### src/rtl/mem_burst_master_if.sv
// rtl/mem_burst_master_if.sv - client command/data streams and memory request port of mem_burst_master
interface mem_burst_master_if #(
  parameter int unsigned ADDRESS_SIZE = 32,
  parameter int unsigned DATA_SIZE    = 32
);
  logic                    cmd_valid;
  logic                    cmd_ready;
  logic [ADDRESS_SIZE-1:0] cmd_addr;
  logic                    cmd_wr;
  logic [1:0]              cmd_size;

  logic                    wdata_valid;
  logic                    wdata_ready;
  logic [DATA_SIZE-1:0]    wdata;

  logic                    rdata_valid;
  logic                    rdata_ready;
  logic [DATA_SIZE-1:0]    rdata;
  logic                    rdata_last;

  logic                    done;
  logic                    err;

  logic [ADDRESS_SIZE-1:0] mem_addr;
  logic [DATA_SIZE-1:0]    mem_wdata;
  logic [1:0]              mem_acc_size;
  logic                    mem_wren;
  logic                    mem_en;
  logic [DATA_SIZE-1:0]    mem_rdata;
  logic                    mem_busy;

  modport master (
    input  cmd_valid, cmd_addr, cmd_wr, cmd_size,
    output cmd_ready,
    input  wdata_valid, wdata,
    output wdata_ready,
    output rdata_valid, rdata, rdata_last,
    input  rdata_ready,
    output done, err,
    output mem_addr, mem_wdata, mem_acc_size, mem_wren, mem_en,
    input  mem_rdata, mem_busy
  );

  modport slave (
    output cmd_valid, cmd_addr, cmd_wr, cmd_size,
    input  cmd_ready,
    output wdata_valid, wdata,
    input  wdata_ready,
    input  rdata_valid, rdata, rdata_last,
    output rdata_ready,
    input  done, err,
    input  mem_addr, mem_wdata, mem_acc_size, mem_wren, mem_en,
    output mem_rdata, mem_busy
  );
endinterface

### src/rtl/mem_burst_master.sv
// rtl/mem_burst_master.sv - burst initiator: line-buffered write fill, memory burst sequencing, read drain
module mem_burst_master #(
  parameter int unsigned                 ADDRESS_SIZE  = 32,
  parameter int unsigned                 DATA_SIZE     = 32,
  parameter logic [ADDRESS_SIZE-1:0]     START_ADDRESS = 32'h8002_0000,
  parameter int unsigned                 MEM_SIZE      = 1048578
) (
  input  logic               clk,
  input  logic               rst,
  mem_burst_master_if.master bus
);

  typedef enum logic [2:0] {
    S_IDLE,
    S_FILL,
    S_ISSUE,
    S_WBURST,
    S_RBURST,
    S_DRAIN,
    S_DONE
  } state_t;

  localparam logic [ADDRESS_SIZE:0] MEM_LIMIT = (ADDRESS_SIZE+1)'(MEM_SIZE);

  function automatic logic [4:0] burst_len(input logic [1:0] size);
    case (size)
      2'b00:   burst_len = 5'd1;
      2'b01:   burst_len = 5'd4;
      2'b10:   burst_len = 5'd8;
      default: burst_len = 5'd16;
    endcase
  endfunction

  state_t                  state_q, state_d;
  logic [4:0]              cnt_q, cnt_d;
  logic [ADDRESS_SIZE-1:0] addr_q, addr_d;
  logic [1:0]              size_q, size_d;
  logic                    wr_q, wr_d;
  logic                    rej_q, rej_d;
  logic [DATA_SIZE-1:0]    line_q [16];
  logic [DATA_SIZE-1:0]    line_d [16];

  logic [4:0]              last_idx;
  logic [ADDRESS_SIZE:0]   cmd_end;
  logic                    reject;

  // Range check is one bit wider than the address so offset + length cannot wrap.
  always_comb begin
    cmd_end  = {1'b0, bus.cmd_addr} - {1'b0, START_ADDRESS}
             + {{(ADDRESS_SIZE-6){1'b0}}, burst_len(bus.cmd_size), 2'b00};
    reject   = (bus.cmd_addr[1:0] != 2'b00) || (bus.cmd_addr < START_ADDRESS) ||
               (cmd_end > MEM_LIMIT);
    last_idx = burst_len(size_q) - 5'd1;
  end

  always_comb begin
    state_d = state_q;
    cnt_d   = cnt_q;
    addr_d  = addr_q;
    size_d  = size_q;
    wr_d    = wr_q;
    rej_d   = rej_q;
    line_d  = line_q;

    bus.cmd_ready    = 1'b0;
    bus.wdata_ready  = 1'b0;
    bus.rdata_valid  = 1'b0;
    bus.rdata        = '0;
    bus.rdata_last   = 1'b0;
    bus.done         = 1'b0;
    bus.err          = 1'b0;
    bus.mem_addr     = '0;
    bus.mem_wdata    = '0;
    bus.mem_acc_size = 2'b00;
    bus.mem_wren     = 1'b0;
    bus.mem_en       = 1'b0;

    case (state_q)
      S_IDLE: begin
        bus.cmd_ready = 1'b1;
        if (bus.cmd_valid) begin
          addr_d  = bus.cmd_addr;
          size_d  = bus.cmd_size;
          wr_d    = bus.cmd_wr;
          rej_d   = reject;
          cnt_d   = 5'd0;
          if (reject) begin
            state_d = S_DONE;
          end else if (bus.cmd_wr) begin
            state_d = S_FILL;
          end else begin
            state_d = S_ISSUE;
          end
        end
      end

      S_FILL: begin
        bus.wdata_ready = 1'b1;
        if (bus.wdata_valid) begin
          line_d[cnt_q[3:0]] = bus.wdata;
          if (cnt_q == last_idx) begin
            cnt_d   = 5'd0;
            state_d = S_ISSUE;
          end else begin
            cnt_d = cnt_q + 5'd1;
          end
        end
      end

      S_ISSUE: begin
        bus.mem_addr     = addr_q;
        bus.mem_acc_size = size_q;
        bus.mem_wren     = wr_q;
        bus.mem_wdata    = wr_q ? line_q[0] : '0;
        if (!bus.mem_busy) begin
          bus.mem_en = 1'b1;
          // Word 0 of a write goes out with mem_en, so a single-word write is already complete.
          if (wr_q) begin
            cnt_d   = 5'd1;
            state_d = (last_idx == 5'd0) ? S_DONE : S_WBURST;
          end else begin
            cnt_d   = 5'd0;
            state_d = S_RBURST;
          end
        end
      end

      S_WBURST: begin
        bus.mem_addr     = addr_q;
        bus.mem_acc_size = size_q;
        bus.mem_wren     = wr_q;
        bus.mem_wdata    = line_q[cnt_q[3:0]];
        if (cnt_q == last_idx) begin
          cnt_d   = 5'd0;
          state_d = S_DONE;
        end else begin
          cnt_d = cnt_q + 5'd1;
        end
      end

      S_RBURST: begin
        // Memory returns word k one cycle after request cycle k, i.e. in RBURST cycle k.
        bus.mem_addr       = addr_q;
        bus.mem_acc_size   = size_q;
        bus.mem_wren       = wr_q;
        line_d[cnt_q[3:0]] = bus.mem_rdata;
        if (cnt_q == last_idx) begin
          cnt_d   = 5'd0;
          state_d = S_DRAIN;
        end else begin
          cnt_d = cnt_q + 5'd1;
        end
      end

      S_DRAIN: begin
        bus.rdata_valid = 1'b1;
        bus.rdata       = line_q[cnt_q[3:0]];
        bus.rdata_last  = (cnt_q == last_idx);
        if (bus.rdata_ready) begin
          if (cnt_q == last_idx) begin
            cnt_d   = 5'd0;
            state_d = S_DONE;
          end else begin
            cnt_d = cnt_q + 5'd1;
          end
        end
      end

      S_DONE: begin
        bus.done = 1'b1;
        bus.err  = rej_q;
        cnt_d    = 5'd0;
        state_d  = S_IDLE;
      end

      default: begin
        state_d = S_IDLE;
      end
    endcase
  end

  always_ff @(posedge clk) begin
    if (rst) begin
      state_q <= S_IDLE;
      cnt_q   <= 5'd0;
      addr_q  <= '0;
      size_q  <= 2'b00;
      wr_q    <= 1'b0;
      rej_q   <= 1'b0;
    end else begin
      state_q <= state_d;
      cnt_q   <= cnt_d;
      addr_q  <= addr_d;
      size_q  <= size_d;
      wr_q    <= wr_d;
      rej_q   <= rej_d;
    end
  end

  // Line buffer holds no control state, so it is left out of reset.
  always_ff @(posedge clk) begin
    line_q <= line_d;
  end

endmodule

### src/flat_wrapper.sv
// flat-port wrapper written by rule: the top's interface ports become plain ports
module mem_burst_master_flat 
#(
  parameter int unsigned                 ADDRESS_SIZE  = 32,
  parameter int unsigned                 DATA_SIZE     = 32,
  parameter logic [ADDRESS_SIZE-1:0]     START_ADDRESS = 32'h8002_0000,
  parameter int unsigned                 MEM_SIZE      = 1048578
)
  (clk, rst, bus_cmd_valid, bus_cmd_addr, bus_cmd_wr, bus_cmd_size, bus_cmd_ready, bus_wdata_valid, bus_wdata, bus_wdata_ready, bus_rdata_valid, bus_rdata, bus_rdata_last, bus_rdata_ready, bus_done, bus_err, bus_mem_addr, bus_mem_wdata, bus_mem_acc_size, bus_mem_wren, bus_mem_en, bus_mem_rdata, bus_mem_busy);
  mem_burst_master_if #(.ADDRESS_SIZE(ADDRESS_SIZE), .DATA_SIZE(DATA_SIZE)) bus_i ();
  input  logic clk;
  input  logic rst;
  input wire logic [$bits(bus_i.cmd_valid)-1:0] bus_cmd_valid;
  input wire logic [$bits(bus_i.cmd_addr)-1:0] bus_cmd_addr;
  input wire logic [$bits(bus_i.cmd_wr)-1:0] bus_cmd_wr;
  input wire logic [$bits(bus_i.cmd_size)-1:0] bus_cmd_size;
  output wire logic [$bits(bus_i.cmd_ready)-1:0] bus_cmd_ready;
  input wire logic [$bits(bus_i.wdata_valid)-1:0] bus_wdata_valid;
  input wire logic [$bits(bus_i.wdata)-1:0] bus_wdata;
  output wire logic [$bits(bus_i.wdata_ready)-1:0] bus_wdata_ready;
  output wire logic [$bits(bus_i.rdata_valid)-1:0] bus_rdata_valid;
  output wire logic [$bits(bus_i.rdata)-1:0] bus_rdata;
  output wire logic [$bits(bus_i.rdata_last)-1:0] bus_rdata_last;
  input wire logic [$bits(bus_i.rdata_ready)-1:0] bus_rdata_ready;
  output wire logic [$bits(bus_i.done)-1:0] bus_done;
  output wire logic [$bits(bus_i.err)-1:0] bus_err;
  output wire logic [$bits(bus_i.mem_addr)-1:0] bus_mem_addr;
  output wire logic [$bits(bus_i.mem_wdata)-1:0] bus_mem_wdata;
  output wire logic [$bits(bus_i.mem_acc_size)-1:0] bus_mem_acc_size;
  output wire logic [$bits(bus_i.mem_wren)-1:0] bus_mem_wren;
  output wire logic [$bits(bus_i.mem_en)-1:0] bus_mem_en;
  input wire logic [$bits(bus_i.mem_rdata)-1:0] bus_mem_rdata;
  input wire logic [$bits(bus_i.mem_busy)-1:0] bus_mem_busy;
  assign bus_i.cmd_valid = bus_cmd_valid;
  assign bus_i.cmd_addr = bus_cmd_addr;
  assign bus_i.cmd_wr = bus_cmd_wr;
  assign bus_i.cmd_size = bus_cmd_size;
  assign bus_cmd_ready = bus_i.cmd_ready;
  assign bus_i.wdata_valid = bus_wdata_valid;
  assign bus_i.wdata = bus_wdata;
  assign bus_wdata_ready = bus_i.wdata_ready;
  assign bus_rdata_valid = bus_i.rdata_valid;
  assign bus_rdata = bus_i.rdata;
  assign bus_rdata_last = bus_i.rdata_last;
  assign bus_i.rdata_ready = bus_rdata_ready;
  assign bus_done = bus_i.done;
  assign bus_err = bus_i.err;
  assign bus_mem_addr = bus_i.mem_addr;
  assign bus_mem_wdata = bus_i.mem_wdata;
  assign bus_mem_acc_size = bus_i.mem_acc_size;
  assign bus_mem_wren = bus_i.mem_wren;
  assign bus_mem_en = bus_i.mem_en;
  assign bus_i.mem_rdata = bus_mem_rdata;
  assign bus_i.mem_busy = bus_mem_busy;
  mem_burst_master #(.ADDRESS_SIZE(ADDRESS_SIZE), .DATA_SIZE(DATA_SIZE), .START_ADDRESS(START_ADDRESS), .MEM_SIZE(MEM_SIZE)) u_core (.clk(clk), .rst(rst), .bus(bus_i));
endmodule
### config.mk
export PLATFORM = ihp-sg13g2
export DESIGN_NAME = mem_burst_master_flat
export DESIGN_NICKNAME = d
export VERILOG_FILES = /design/src/rtl/mem_burst_master_if.sv /design/src/rtl/mem_burst_master.sv /design/src/flat_wrapper.sv
export SDC_FILE = /design/constraint.sdc
export NUM_CORES = 1
export LEC_CHECK = 0
export ABC_AREA = 1
export ABC_CLOCK_PERIOD_IN_PS = 2260
export BUFFER_PORTS_ARGS = -buffer_cell sg13g2_buf_2
export CORE_AREA = 25 25 360 363
export CTS_BUF_LIST = sg13g2_buf_16
export CTS_CLUSTER_SIZE = 8
export DETAILED_ROUTE_END_ITERATION = 6
export DIE_AREA = 0 0 385 388
export PLACE_DENSITY = 0.7
export SYNTH_ARGS = -nofsm -noshare
export SYNTH_HDL_FRONTEND = slang
export SYNTH_SLANG_ARGS = --single-unit
### constraint.sdc
create_clock -name clk -period 2.26 [get_ports clk]
set_input_delay 0.678 -clock clk [delete_from_list [all_inputs] [get_ports clk]]
set_output_delay 0.678 -clock clk [all_outputs]
set_load 0.1 [all_outputs]
==> results of run 1 <==
repair_timing:
action                     CTS  global route
gates resized for setup    200            56
pin swaps                   84            43
setup buffers               41            14
setup endpoints to repair  100           110
Yosys cell counts, types with 3 or more instances:
| cell type | number |
|---|---|
| sg13g2_nand3_1 | 21 |
| sg13g2_nand2_1 | 413 |
| sg13g2_buf_1 | 49 |
| sg13g2_nor2b_1 | 3 |
| sg13g2_mux2_1 | 64 |
| sg13g2_nand4_1 | 9 |
| sg13g2_inv_1 | 87 |
| sg13g2_inv_4 | 4 |
| sg13g2_nor2_2 | 7 |
| sg13g2_a22oi_1 | 257 |
| sg13g2_a21oi_2 | 5 |
| sg13g2_inv_2 | 9 |
| sg13g2_and2_1 | 33 |
| sg13g2_buf_8 | 18 |
| sg13g2_nor3_2 | 3 |
| sg13g2_or4_1 | 33 |
| sg13g2_nand2b_1 | 31 |
| sg13g2_a21oi_1 | 257 |
| sg13g2_nand2_2 | 15 |
| sg13g2_buf_2 | 142 |
| sg13g2_nor3_1 | 16 |
| sg13g2_nor4_1 | 4 |
| sg13g2_o21ai_1 | 473 |
| sg13g2_buf_4 | 83 |
| sg13g2_dfrbpq_1 | 556 |
| sg13g2_nor2_1 | 144 |
through the flow:
stage                     setup TNS, ns  std cells  total power [W]  hold WS (ns)
after floorplan                       0       3302           0.0205         0.267
after global placement           -0.801       3675           0.0237         0.277
after detailed placement         -0.872       3675           0.0238         0.282
after CTS                         -7.85       3813           0.0342         0.289
after global routing             -14.14       3827           0.0355         0.295
final                             -5.41       3827           0.0343         0.287
how the worst min path moves through the flow:
stage / endpoint / slack [ns] / depth (start not counted)
after floorplan: u_core.line_q[160] / 0.27 / 2
after global placement: u_core.line_q[323] / 0.28 / 2
after detailed placement: u_core.line_q[119] / 0.28 / 2
after CTS: u_core.line_q[99] / 0.29 / 2
after global routing: u_core.line_q[261] / 0.29 / 2
final: u_core.line_q[117] / 0.29 / 2
power by group through the flow:
stage	Combinational, W	Clock (W)	Sequential (W)
2_1_floorplan	0.00482	0	0.0157
3_3_place_gp	0.00782	0	0.0159
3_5_place_dp	0.00794	0	0.0159
4_1_cts	0.00903	0.00931	0.0158
5_1_grt	0.00995	0.00968	0.0159
6_report	0.00924	0.00927	0.0158
worst reg2reg max path, stage delays in order (launching register included):
cell and delay [ns]:
sg13g2_dfrbpq_1 0.22, sg13g2_buf_8 0.11, sg13g2_inv_8 0.02, sg13g2_nor2_2 0.10
sg13g2_nand2_2 0.08, sg13g2_inv_2 0.04, sg13g2_a21oi_2 0.14, sg13g2_inv_4 0.07
sg13g2_nand4_1 0.50, sg13g2_buf_2 0.27, sg13g2_buf_1 0.20, sg13g2_o21ai_1 0.12
cell type report:
class                           count  area (um^2)  share of cell area
Tie cell                          556         4040              0.0622
Multi-Input combinational cell   1795        17000               0.262
Clock buffer                       97         4400              0.0678
Timing Repair Buffer              720        11600               0.178
Inverter                          102          646             0.00996
Clock inverter                      1         10.9            0.000168
Sequential cell                   556        27200               0.420
cell usage in the layout (no fill, tap or decap), drive strengths merged, types with 2 or more instances in the layout:
cell      n
a21oi   262
a22oi   257
and2     33
buf     817
dfrbpq  556
inv     103
mux2     64
nand2   428
nand2b   31
nand3    21
nand4     9
nor2    151
nor2b     3
nor3     19
nor4      4
o21ai   473
or2       2
or4      33
tiehi   556
xnor2     2
cells by family after synthesis:
logic type      synth area share
flops                      0.570
xor+xnor                0.000607
other cells             0.000152
buf+inv                   0.0827
compound gates             0.199
simple gates               0.124
mux                       0.0243
routing by layer:
layer	global-route usage	up-vias	part of all wire	routed length [um]
Metal2	0.233	10400	0.53	58000
Metal1	-	11600	-	-
Metal3	0.149	616	0.43	47400
Metal4	0.00351	4	0.042	4620
Metal5	0	-	0.00039	43
flip-flops by register name, summed over array words and instances (netlist names):
| name | flops |
|---|---|
| u_core.addr_q | 32 |
| u_core.wr_q | 1 |
| u_core.rej_q | 1 |
| u_core.line_q | 512 |
| u_core.size_q | 2 |
| u_core.state_q | 3 |
| u_core.cnt_q | 5 |
==> impl_summary.txt, run 1 <==
----------------------------------------------------
[Finish]
  Final cell utilization of the core ... 0.576
  Antenna diode count ... 0
  Post-Layout Inst Area ... between 0.06 and 0.07 mm^2
  Count of filler cells inserted in the layout ... about 5700
  Share of layout cells above drive strength 1 ... 0.169
  Post-synthesis to final-layout area growth ... 35.6%
  Final-stage net count ... between 3000 and 4000

[Global routing]
  Number of global-route vias before repair ... 22600
  Overall routing resource usage ... 0.0940
  Sum of overflow across all layers after global routing ... 0
  Number of antenna violations at the first check in global routing ... 0
  Pin count of the biggest net entering global routing ... 17
  Global-route wire length before repair ... 164000 um

[Timing]
  Post-route setup slack ... -0.161 ns
  Slew at the pin with the worst max-slew slack ... about 0.61 ns
  Highest attainable clock frequency ... between 400 and 500 MHz
  Final setup vio count ... 62
  Worst max-slew margin expressed relative to the limit ... 0.756
  Number of max-fanout violations in the final report ... 1
  RSZ-0062 raised after global routing ... true
  Clock skew after layout ... ~0.014 ns
  Final period util ... 1.07
  Final hold violation count ... 0
  Final Critical Period ... about 2.4 ns
  Count of final max-slew check failures ... 0

[Place]
  Number of input and output port buffers inserted ... 210
  Place WS ... -0.0877 ns
  Area of placed instances ... 0.0583 mm^2
  Final HPWL from detailed placement ... ~83000 um
  Global placement routability congestion ... 0.513

[Clocking]
  Clock tree buffer depth ... 3
  # hold bufs at CTS ... 0
  Clock network latency to the later pin of the worst-skew pair ... ~0.34 ns
  Cell chosen for the clock root ... sg13g2_buf_16
  Clock sinks ... 556
  Clock buffer count from CTS ... between 80 and 90
  # H-tree levels ... 4
  Clock transition at the registers of the reported paths ... 0.02 ns
  Clock tree from TritonCTS ... built

[Detailed routing]
  Number of nets with antenna violations after routing ... 0
  Post-detailed-route wirelength per cell ... 28.7 um
  Router iterations before antenna repair ... 5
  Post-detailed-route via-to-cell ratio ... just under 6
  Number of DRC markers in iteration 0 ... about 1400
  Via count ... between 20000 and 25000
  Final routed wirelength across all metal layers ... around 110000 um
  DRC violations left ... 0

[Die]
  CORE AREA ... 0.113 mm^2
  Die outline height ... between 300 and 400 um
  Effective utilization at floorplan ... 0.425
  Top-level I/O count ... approximately 210
  Number of tapcells ... 0
  DIE WIDTH ... 385 um
  Die area ... ~0.15 mm^2
  Number of rows created at floorplan ... between 80 and 90

[Power and ir drop]
  Power per standard cell area ... 529 mW/mm^2
  Fraction of power consumed by combinational cells ... 0.269
  Switching portion of total power ... 0.256
  Reported net switching power ... ~0.0088 W
  Leakage ... 3540 nW
  Sequential power share ... 0.461
  Internal power summed over all cells ... 0.0255 W
  Clk network pwr share ... 0.270
  Peak supply drop ... approximately 8 mV

[Setup path]
  Reg-to-reg critical path startpoint ... u_core.state_q[0]
  Crit end category ... primary output
  Critical path data arrival time ... 1.74 ns
  R2R Path End ... u_core.line_q[21]
  Maximum single-stage delay on the critical path ... just over 0.3 ns
  Cell type group with the largest total delay on the critical path ... simple AND/OR/NAND/NOR gates
  Worst-case register-to-register setup slack ... roughly 0.25 ns
  Reg2reg path depth ... 11
  Most common cell type on the critical path ... sg13g2_buf_16
  Critical path depth ... 10
  Start point of the critical path ... u_core.cnt_q[0]
  Maximum fanout along the worst path ... 6
  Slowest stage cell on the critical path ... sg13g2_or4_1
  Type of the setup path with the least slack ... register to primary output
  Buffers plus inverters on the worst setup path ... 4
  Sequence of cells on the critical path ... nor2_2, buf_8, buf_16, buf_16, a22oi_1, a21oi_2, or4_1, nand2_2, o21ai_1, buf_16
  Startpoint class of the critical path ... register
  Crit path required time ... roughly 1.6 ns
  Endpoint of the worst setup timing path ... bus_mem_wdata[29]

[Synth]
  FF+latch count, synth ... approximately 560
  Post-synthesis instance area ... ~0.048 mm^2
  Seq/Total Area, Yosys ... 0.570
  Predominant post-synthesis flop cell ... sg13g2_dfrbpq_1
  Ranking of synthesized cells by area ... sg13g2_dfrbpq_1, sg13g2_o21ai_1, sg13g2_nand2_1
  Average size of a mapped cell ... ~17 um^2
  Library cell occupying the most area in the post-synthesis netlist ... sg13g2_dfrbpq_1
  Synthesized netlist cell count ... 2747
  Area fraction of the dominant cell type after synthesis ... 0.570
  Distinct cells, synth ... 35
  Total number of yosys warnings ... 1

[Run status]
  Violated checks ... max-fanout violations, negative setup slack
  Run status ... finished, violations left

[Worst hold path]
  Class of the tightest hold or removal check ... register to register
  Hold wc startpoint ... u_core.line_q[117]

[Flow run]
  # Max-Cap Violations ... 0

----------------------------------------------------
No activity file was read; power rests on OpenSTA's default activity.
==> run 2, diff against run 1 <==
--- a/config.mk
+++ b/config.mk
@@ -14,6 +14,7 @@
 export DETAILED_ROUTE_END_ITERATION = 6
 export DIE_AREA = 0 0 385 388
 export PLACE_DENSITY = 0.7
+export REMOVE_ABC_BUFFERS = 1
 export SYNTH_ARGS = -nofsm -noshare
 export SYNTH_HDL_FRONTEND = slang
 export SYNTH_SLANG_ARGS = --single-unit
==> impl_summary.txt, run 2 (synthesized netlist as in run 1, its figures left out) <==
----------------------------------------------------
[Detailed routing]
  Number of nets with antenna violations after routing ... 0 (unchanged)
  Final routed wirelength across all metal layers ... 113000 um (+2.6%)
  DRC violations left ... 0 (unchanged)
  Post-detailed-route wirelength per cell ... 29.5 um (+2.8%)
  Post-detailed-route via-to-cell ratio ... 5.99 (+1.5%)
  Router iterations before antenna repair ... 5 (unchanged)
  Via count ... 22900 (+1.4%)
  Number of DRC markers in iteration 0 ... 1546 (+9.5%)

[Finish]
  Post-synthesis to final-layout area growth ... 36.8%
  Largest register FFs ... 512 (unchanged)
  Commonest cells after routing, fill and taps aside ... sg13g2_tiehi, sg13g2_dfrbpq_1, sg13g2_o21ai_1, sg13g2_nand2_1, sg13g2_buf_1
  Most common cell after layout, fill and taps aside ... sg13g2_tiehi
  Share of layout cells above drive strength 1 ... 0.172 (+0.00310)
  Leading registers by flop count ... u_core.line_q x512, u_core.addr_q x32, u_core.cnt_q x5
  Antenna diode count ... 0 (unchanged)
  Final-stage net count ... 3918 (-0.13%)
  Register name with the most flops ... u_core.line_q

[Timing]
  Number of max-fanout violations in the final report ... 1 (unchanged)
  Final period util ... 1.06 (-0.0111)
  RSZ-0062 raised after global routing ... true
  Clock skew after layout ... 0.00824 ns (-0.00561 ns)
  Post-Route Setup TNS ... -4.63 ns (+0.786 ns)
  Slew at the pin with the worst max-slew slack ... 0.760 ns (+0.148 ns)
  Final hold violation count ... 0 (unchanged)
  Worst Hold Slack ... 0.286 ns (-0.000975 ns)
  Final setup vio count ... 63 (+1.6%)
  Post-route setup slack ... -0.136 ns (+0.0251 ns)
  Worst max-slew margin expressed relative to the limit ... 0.697 (-0.0592)
  Count of final max-slew check failures ... 0 (unchanged)
  Highest attainable clock frequency ... 417 MHz (+1.0%)
  Final Critical Period ... 2.40 ns (-0.0251 ns)

[Worst hold path]
  Hold wc startpoint ... u_core.line_q[442]
  Hold endpoint ... u_core.line_q[442]
  Class of the tightest hold or removal check ... register to register
  Worst Hold Path Cells ... 2 (unchanged)

[Global routing]
  Sum of overflow across all layers after global routing ... 0 (unchanged)
  Global-route wire length before repair ... 167000 um (+1.8%)
  Number of antenna violations at the first check in global routing ... 0 (unchanged)
  Number of global-route vias before repair ... 22500 (-0.49%)
  Pin count of the biggest net entering global routing ... 17 (unchanged)
  Overall routing resource usage ... 0.0961 (+0.00210)

[Power and ir drop]
  Power per standard cell area ... 540 mW/mm^2 (+2.1%)
  Fraction of power consumed by combinational cells ... 0.290 (+0.021)
  Clk network pwr share ... 0.263 (-0.007)
  Sequential power share ... 0.448 (-0.013)
  Peak supply drop ... 17.9 mV (+120%)
  Internal power summed over all cells ... 0.0263 W (+3.2%)
  Reported net switching power ... 0.00902 W (+2.6%)
  Leakage ... 3540 nW (about the same)
  Switching portion of total power ... 0.255 (-0.00105)

[Setup path]
  Sequence of cells on the critical path ... inv_4, nand2_2, inv_4, buf_16, buf_16, buf_1, buf_2, a22oi_1, a21oi_1, or4_1, nand2_1, o21ai_1, buf_16
  Crit path required time ... 1.58 ns (about the same)
  Crit end category ... primary output
  Reg-to-reg critical path startpoint ... u_core.cnt_q[0]
  Most common cell type on the critical path ... sg13g2_buf_16
  Startpoint class of the critical path ... register
  Worst-case register-to-register setup slack ... 0.15 ns (-0.10 ns)
  Buffers plus inverters on the worst setup path ... 7 (+3)
  Cell type group with the largest total delay on the critical path ... buffers and inverters
  Maximum single-stage delay on the critical path ... 0.25 ns (-0.06 ns)
  Type of the setup path with the least slack ... register to primary output
  Reg2reg path depth ... 11 (unchanged)
  Critical path data arrival time ... 1.72 ns (-0.02 ns)
  Maximum fanout along the worst path ... 8 (+2)
  Slowest stage cell on the critical path ... sg13g2_or4_1
  R2R Path End ... u_core.line_q[81]

[Die]
  Number of rows created at floorplan ... 89 (unchanged)
  CORE AREA ... 0.113 mm^2 (unchanged)
  Number of tapcells ... 0 (unchanged)
  DIE WIDTH ... 385 um (unchanged)
  Die outline height ... 388 um (unchanged)
  Top-level I/O count ... 211 (unchanged)
  Die area ... 0.149 mm^2 (unchanged)
  Effective utilization at floorplan ... 0.425 (unchanged)

[Clocking]
  Clock sinks ... 556 (unchanged)
  Clock transition at the registers of the reported paths ... 0.02 ns (about the same)
  Clock network latency to the later pin of the worst-skew pair ... 0.34 ns (about the same)
  Clock tree buffer depth ... 3 (unchanged)
  Cell chosen for the clock root ... sg13g2_buf_16
  # H-tree levels ... 4 (unchanged)
  Clock tree from TritonCTS ... built
  Clock buffer count from CTS ... 87 (unchanged)

[Place]
  Place WS ... 0.0631 ns (+0.151 ns)
  Global placement routability congestion ... 0.496 (-3.3%)
  Number of input and output port buffers inserted ... 210 (unchanged)
  Final HPWL from detailed placement ... 83900 um (+1.0%)

[Run status]
  Violated checks ... max-fanout violations, negative setup slack
  Run status ... finished, violations left

[Flow run]
  # Max-Cap Violations ... 0 (unchanged)

----------------------------------------------------
-- run 2: changes by cell type in the layout (fill, tap and decap cells not counted), moves of 3 or more --
cell            delta
sg13g2_buf_2      -13
sg13g2_buf_16     +14
sg13g2_nand2_1     -9
sg13g2_buf_8       +3
sg13g2_nor2_2      -6
sg13g2_inv_4       +3
sg13g2_nand2_2     +9
sg13g2_nor2_1      +6
sg13g2_buf_4       +5
sg13g2_buf_1      -14
sg13g2_inv_2       -4
-- run 2: what timing repair did --
item | CTS | global route
setup buffers | 41 | 30
pin swaps | 78 | 88
gates resized for setup | 226 | 120
hold buffers | 0 | 0
endpoints found under the setup margin | 98 | 96
-- run 2: metrics by stage --
stage,area [um^2],power [W],util,cells
detailed placement,58000,0.0237,0.515,3659
CTS,64400,0.0344,0.572,3797
finish,65400,0.0354,0.581,3822
floorplan,48500,0.0196,-,3009
global placement,58000,0.0236,0.515,3659
global route,65400,0.0366,0.581,3822
-- run 2: worst register-to-register path: stages, from the launching register on --
cell	delay, ns
sg13g2_dfrbpq_2	0.23
sg13g2_nand2_2	0.09
sg13g2_inv_4	0.05
sg13g2_buf_4	0.10
sg13g2_buf_16	0.07
sg13g2_buf_8	0.07
sg13g2_buf_1	0.07
sg13g2_buf_1	0.12
sg13g2_nand4_1	0.65
sg13g2_buf_4	0.25
sg13g2_buf_2	0.16
sg13g2_o21ai_1	0.12
-- run 2: area by class of cell --
cell class              instances  area, um^2
clock inverters                 1        10.9
repair buffers                715       12100
multi-input cells            1795       17000
flip-flops and latches        556       27200
clock buffers                  97        4400
inverters                     102         655
fillers                      5615       47100
tie cells                     556        4040
-- run 2: worst max-delay path by stage --
stage | from | to | slack [ns] | cells past startpoint
after global routing | u_core.cnt_q[0] | bus_mem_wdata[26] | -0.30 | 10
final | u_core.cnt_q[1] | bus_mem_wdata[17] | -0.14 | 13
after detailed placement | u_core.cnt_q[0] | bus_mem_wdata[15] | 0.06 | 10
after floorplan | u_core.cnt_q[0] | u_core.line_q[100] | -3.32 | 3
after global placement | u_core.cnt_q[0] | bus_mem_wdata[15] | 0.10 | 10
after CTS | u_core.cnt_q[1] | bus_mem_wdata[2] | -0.19 | 12
-- run 2: power by group through the flow --
| stage | Sequential (W) | Combinational, W | Clock (W) |
|---|---|---|---|
| after CTS | 0.0158 | 0.00928 | 0.00933 |
| after global routing | 0.0159 | 0.0109 | 0.00969 |
| after detailed placement | 0.0159 | 0.00782 | 0 |
| after global placement | 0.0159 | 0.00770 | 0 |
| after floorplan | 0.0157 | 0.00393 | 0 |
| final | 0.0158 | 0.0102 | 0.00930 |
-- run 2: metal layers --
metal / GRT usage / routed length (um) / vias to the layer above
Metal2: 0.244 / 60600 / 10600
Metal1: - / - / 11600
Metal5: 0 / 63 / -
Metal3: 0.148 / 47500 / 696
Metal4: 0.00252 / 4750 / 10
==> run 3, diff against run 2 <==
--- a/config.mk
+++ b/config.mk
@@ -8,12 +8,12 @@
 export ABC_AREA = 1
 export ABC_CLOCK_PERIOD_IN_PS = 2260
 export BUFFER_PORTS_ARGS = -buffer_cell sg13g2_buf_2
-export CORE_AREA = 25 25 360 363
+export CORE_AREA = 25 25 321 324
 export CTS_BUF_LIST = sg13g2_buf_16
 export CTS_CLUSTER_SIZE = 8
 export DETAILED_ROUTE_END_ITERATION = 6
-export DIE_AREA = 0 0 385 388
-export PLACE_DENSITY = 0.7
+export DIE_AREA = 0 0 346 349
+export PLACE_DENSITY = 0.84
 export REMOVE_ABC_BUFFERS = 1
 export SYNTH_ARGS = -nofsm -noshare
 export SYNTH_HDL_FRONTEND = slang
==> impl_summary.txt, run 3 (synthesized netlist as in run 1, its figures left out) <==
----------------------------------------------------
[Timing]
  Post-Route Setup TNS ... -6.99 ns (-2.37 ns)
  Worst Hold Slack ... 0.290 ns (+0.00379 ns)
  Worst max-slew margin expressed relative to the limit ... 0.780 (+0.0836)
  Slew at the pin with the worst max-slew slack ... 0.550 ns (-0.210 ns)
  Final Critical Period ... 2.51 ns (+0.113 ns)
  Highest attainable clock frequency ... 399 MHz (-4.5%)
  Clock skew after layout ... 0.0130 ns (+0.00479 ns)
  RSZ-0062 raised after global routing ... true
  Final period util ... 1.11 (+0.0499)
  Post-route setup slack ... -0.249 ns (-0.113 ns)
  Final setup vio count ... 62 (-1.6%)
  Number of max-fanout violations in the final report ... 1 (unchanged)
  Count of final max-slew check failures ... 0 (unchanged)
  Final hold violation count ... 0 (unchanged)

[Power and ir drop]
  Clk network pwr share ... 0.268 (+0.005)
  Sequential power share ... 0.448 (about the same)
  Reported net switching power ... 0.00968 W (+7.3%)
  Power per standard cell area ... 549 mW/mm^2 (+1.6%)
  Peak supply drop ... 12.8 mV (-29%)
  Internal power summed over all cells ... 0.0257 W (-2.3%)
  Fraction of power consumed by combinational cells ... 0.284 (-0.006)
  Switching portion of total power ... 0.273 (+0.0182)
  Leakage ... 2100 nW (-41%)

[Die]
  CORE AREA ... 0.0870 mm^2 (-23%)
  Number of rows created at floorplan ... 78 (-12%)
  Effective utilization at floorplan ... 0.550 (+0.125)
  Die area ... 0.121 mm^2 (-19%)
  Top-level I/O count ... 211 (unchanged)
  DIE WIDTH ... 346 um (-10%)
  Die outline height ... 349 um (-10%)
  Number of tapcells ... 0 (unchanged)

[Finish]
  Post-synthesis to final-layout area growth ... 34.9%
  Leading registers by flop count ... u_core.line_q x512, u_core.addr_q x32, u_core.cnt_q x5
  Final cell utilization of the core ... 0.741 (+0.160)
  Antenna diode count ... 0 (unchanged)
  Final-stage net count ... 3905 (-0.33%)
  Commonest cells after routing, fill and taps aside ... sg13g2_tiehi, sg13g2_dfrbpq_1, sg13g2_o21ai_1, sg13g2_nand2_1, sg13g2_buf_1
  Most common cell after layout, fill and taps aside ... sg13g2_tiehi
  Share of layout cells above drive strength 1 ... 0.174 (+0.00216)
  Largest register FFs ... 512 (unchanged)
  Register name with the most flops ... u_core.line_q

[Run status]
  Violated checks ... max-fanout violations, negative setup slack
  Run status ... finished, violations left

[Global routing]
  Pin count of the biggest net entering global routing ... 17 (unchanged)
  Number of global-route vias before repair ... 24800 (+10%)
  Sum of overflow across all layers after global routing ... 0 (unchanged)
  Number of antenna violations at the first check in global routing ... 0 (unchanged)
  Global-route wire length before repair ... 194000 um (+16%)
  Overall routing resource usage ... 0.137 (+0.0409)

[Clocking]
  Cell chosen for the clock root ... sg13g2_buf_16
  Clock buffer count from CTS ... 87 (unchanged)
  Clock sinks ... 556 (unchanged)
  Clock network latency to the later pin of the worst-skew pair ... 0.34 ns (about the same)
  # hold bufs at CTS ... 0 (unchanged)
  Clock transition at the registers of the reported paths ... 0.03 ns (about the same)
  # H-tree levels ... 4 (unchanged)
  Clock tree buffer depth ... 3 (unchanged)
  Clock tree from TritonCTS ... built

[Setup path]
  Startpoint class of the critical path ... register
  Crit end category ... primary output
  Type of the setup path with the least slack ... register to primary output
  Slowest stage cell on the critical path ... sg13g2_or4_1
  Critical path data arrival time ... 1.83 ns (+0.11 ns)
  Sequence of cells on the critical path ... nor2_2, buf_8, buf_16, buf_16, a22oi_1, a21oi_1, or4_1, nand2_2, o21ai_1, buf_16
  Most common cell type on the critical path ... sg13g2_buf_16
  Crit path required time ... 1.58 ns (about the same)
  Maximum single-stage delay on the critical path ... 0.30 ns (+0.05 ns)
  Maximum fanout along the worst path ... 7 (-1)

[Detailed routing]
  Post-detailed-route via-to-cell ratio ... 7.11 (+19%)
  Wire length on Metal2 ... 66600 um (+9.9%)
  Post-detailed-route wirelength per cell ... 37.8 um (+28%)
  Router iterations before antenna repair ... 5 (unchanged)
  Wire length on Metal4 ... 22800 um (+380%)
  Final routed wirelength across all metal layers ... 144000 um (+28%)
  Metal3 routed wirelength ... 53900 um (+13%)
  Number of nets with antenna violations after routing ... 0 (unchanged)
  Number of DRC markers in iteration 0 ... 3369 (+120%)
  Via count ... 27100 (+18%)
  DRC violations left ... 0 (unchanged)

[Place]
  Global placement routability congestion ... 0.495 (-0.12%)
  Number of input and output port buffers inserted ... 210 (unchanged)
  Final HPWL from detailed placement ... 82700 um (-1.4%)

[Flow run]
  # Max-Cap Violations ... 0 (unchanged)

[Worst hold path]
  Class of the tightest hold or removal check ... register to register

----------------------------------------------------
run 3: cell type report:
| cell class | count | area (um^2) |
|---|---|---|
| inverter | 102 | 655 |
| timing repair buffer | 702 | 11100 |
| sequential | 556 | 27300 |
| clock inverter | 1 | 10.9 |
| clock buffer | 97 | 4400 |
| multi-input combinational | 1795 | 17000 |
| fill | 3080 | 22500 |
| tie | 556 | 4040 |
run 3: critical path: cells and delay by family (launching register included):
kind	cells	cell delay (ns)
buffers and inverters	4	0.41
AND/OR/NAND/NOR	3	0.46
flip-flops	1	0.23
AO/OA/AOI/OAI	3	0.40
run 3: what timing repair did:
| action | in CTS | in global routing |
|---|---|---|
| setup endpoints to repair | 100 | 93 |
| setup buffers | 25 | 29 |
| gates cloned | 0 | 0 |
| pin swaps | 87 | 84 |
| resized for setup | 235 | 109 |
run 3: path summary, 6_finish.rpt:
path | from | end | slack (ns) | cells after the start
worst max-delay path | u_core.cnt_q[0] | bus_mem_wdata[17] | -0.25 | 10
worst min-delay path | u_core.addr_q[31] | u_core.addr_q[31] | 0.29 | 2
worst max register to register | u_core.state_q[0] | u_core.line_q[462] | 0.10 | 8
worst min register to register | u_core.addr_q[31] | u_core.addr_q[31] | 0.29 | 2
run 3: layer usage:
| metal | track usage | part of all wire |
|---|---|---|
| Metal3 | 0.191 | 0.37 |
| Metal4 | 0.0188 | 0.16 |
| Metal2 | 0.358 | 0.46 |
| Metal5 | 0.000364 | 0.0057 |
run 3: stage by stage:
| step | instance area (um^2) | setup WS [ns] | instances | total power (W) |
|---|---|---|---|---|
| floorplan | 48500 | -3.32 | 3009 | 0.0196 |
| global placement | 57700 | 0.0610 | 3656 | 0.0232 |
| detailed placement | 57700 | 0.0379 | 3657 | 0.0235 |
| CTS | 63500 | -0.129 | 3780 | 0.0338 |
| global route | 64500 | -0.338 | 3809 | 0.0362 |
| finish | 64500 | -0.249 | 3809 | 0.0354 |
run 3: power groups by stage:
stage / sequential (W) / combinational [W] / clock, W
after global placement: 0.0159 / 0.00736 / 0
after CTS: 0.0158 / 0.00873 / 0.00929
after detailed placement: 0.0159 / 0.00755 / 0
after global routing: 0.0159 / 0.0105 / 0.00976
after floorplan: 0.0157 / 0.00393 / 0
final: 0.0159 / 0.0100 / 0.00950
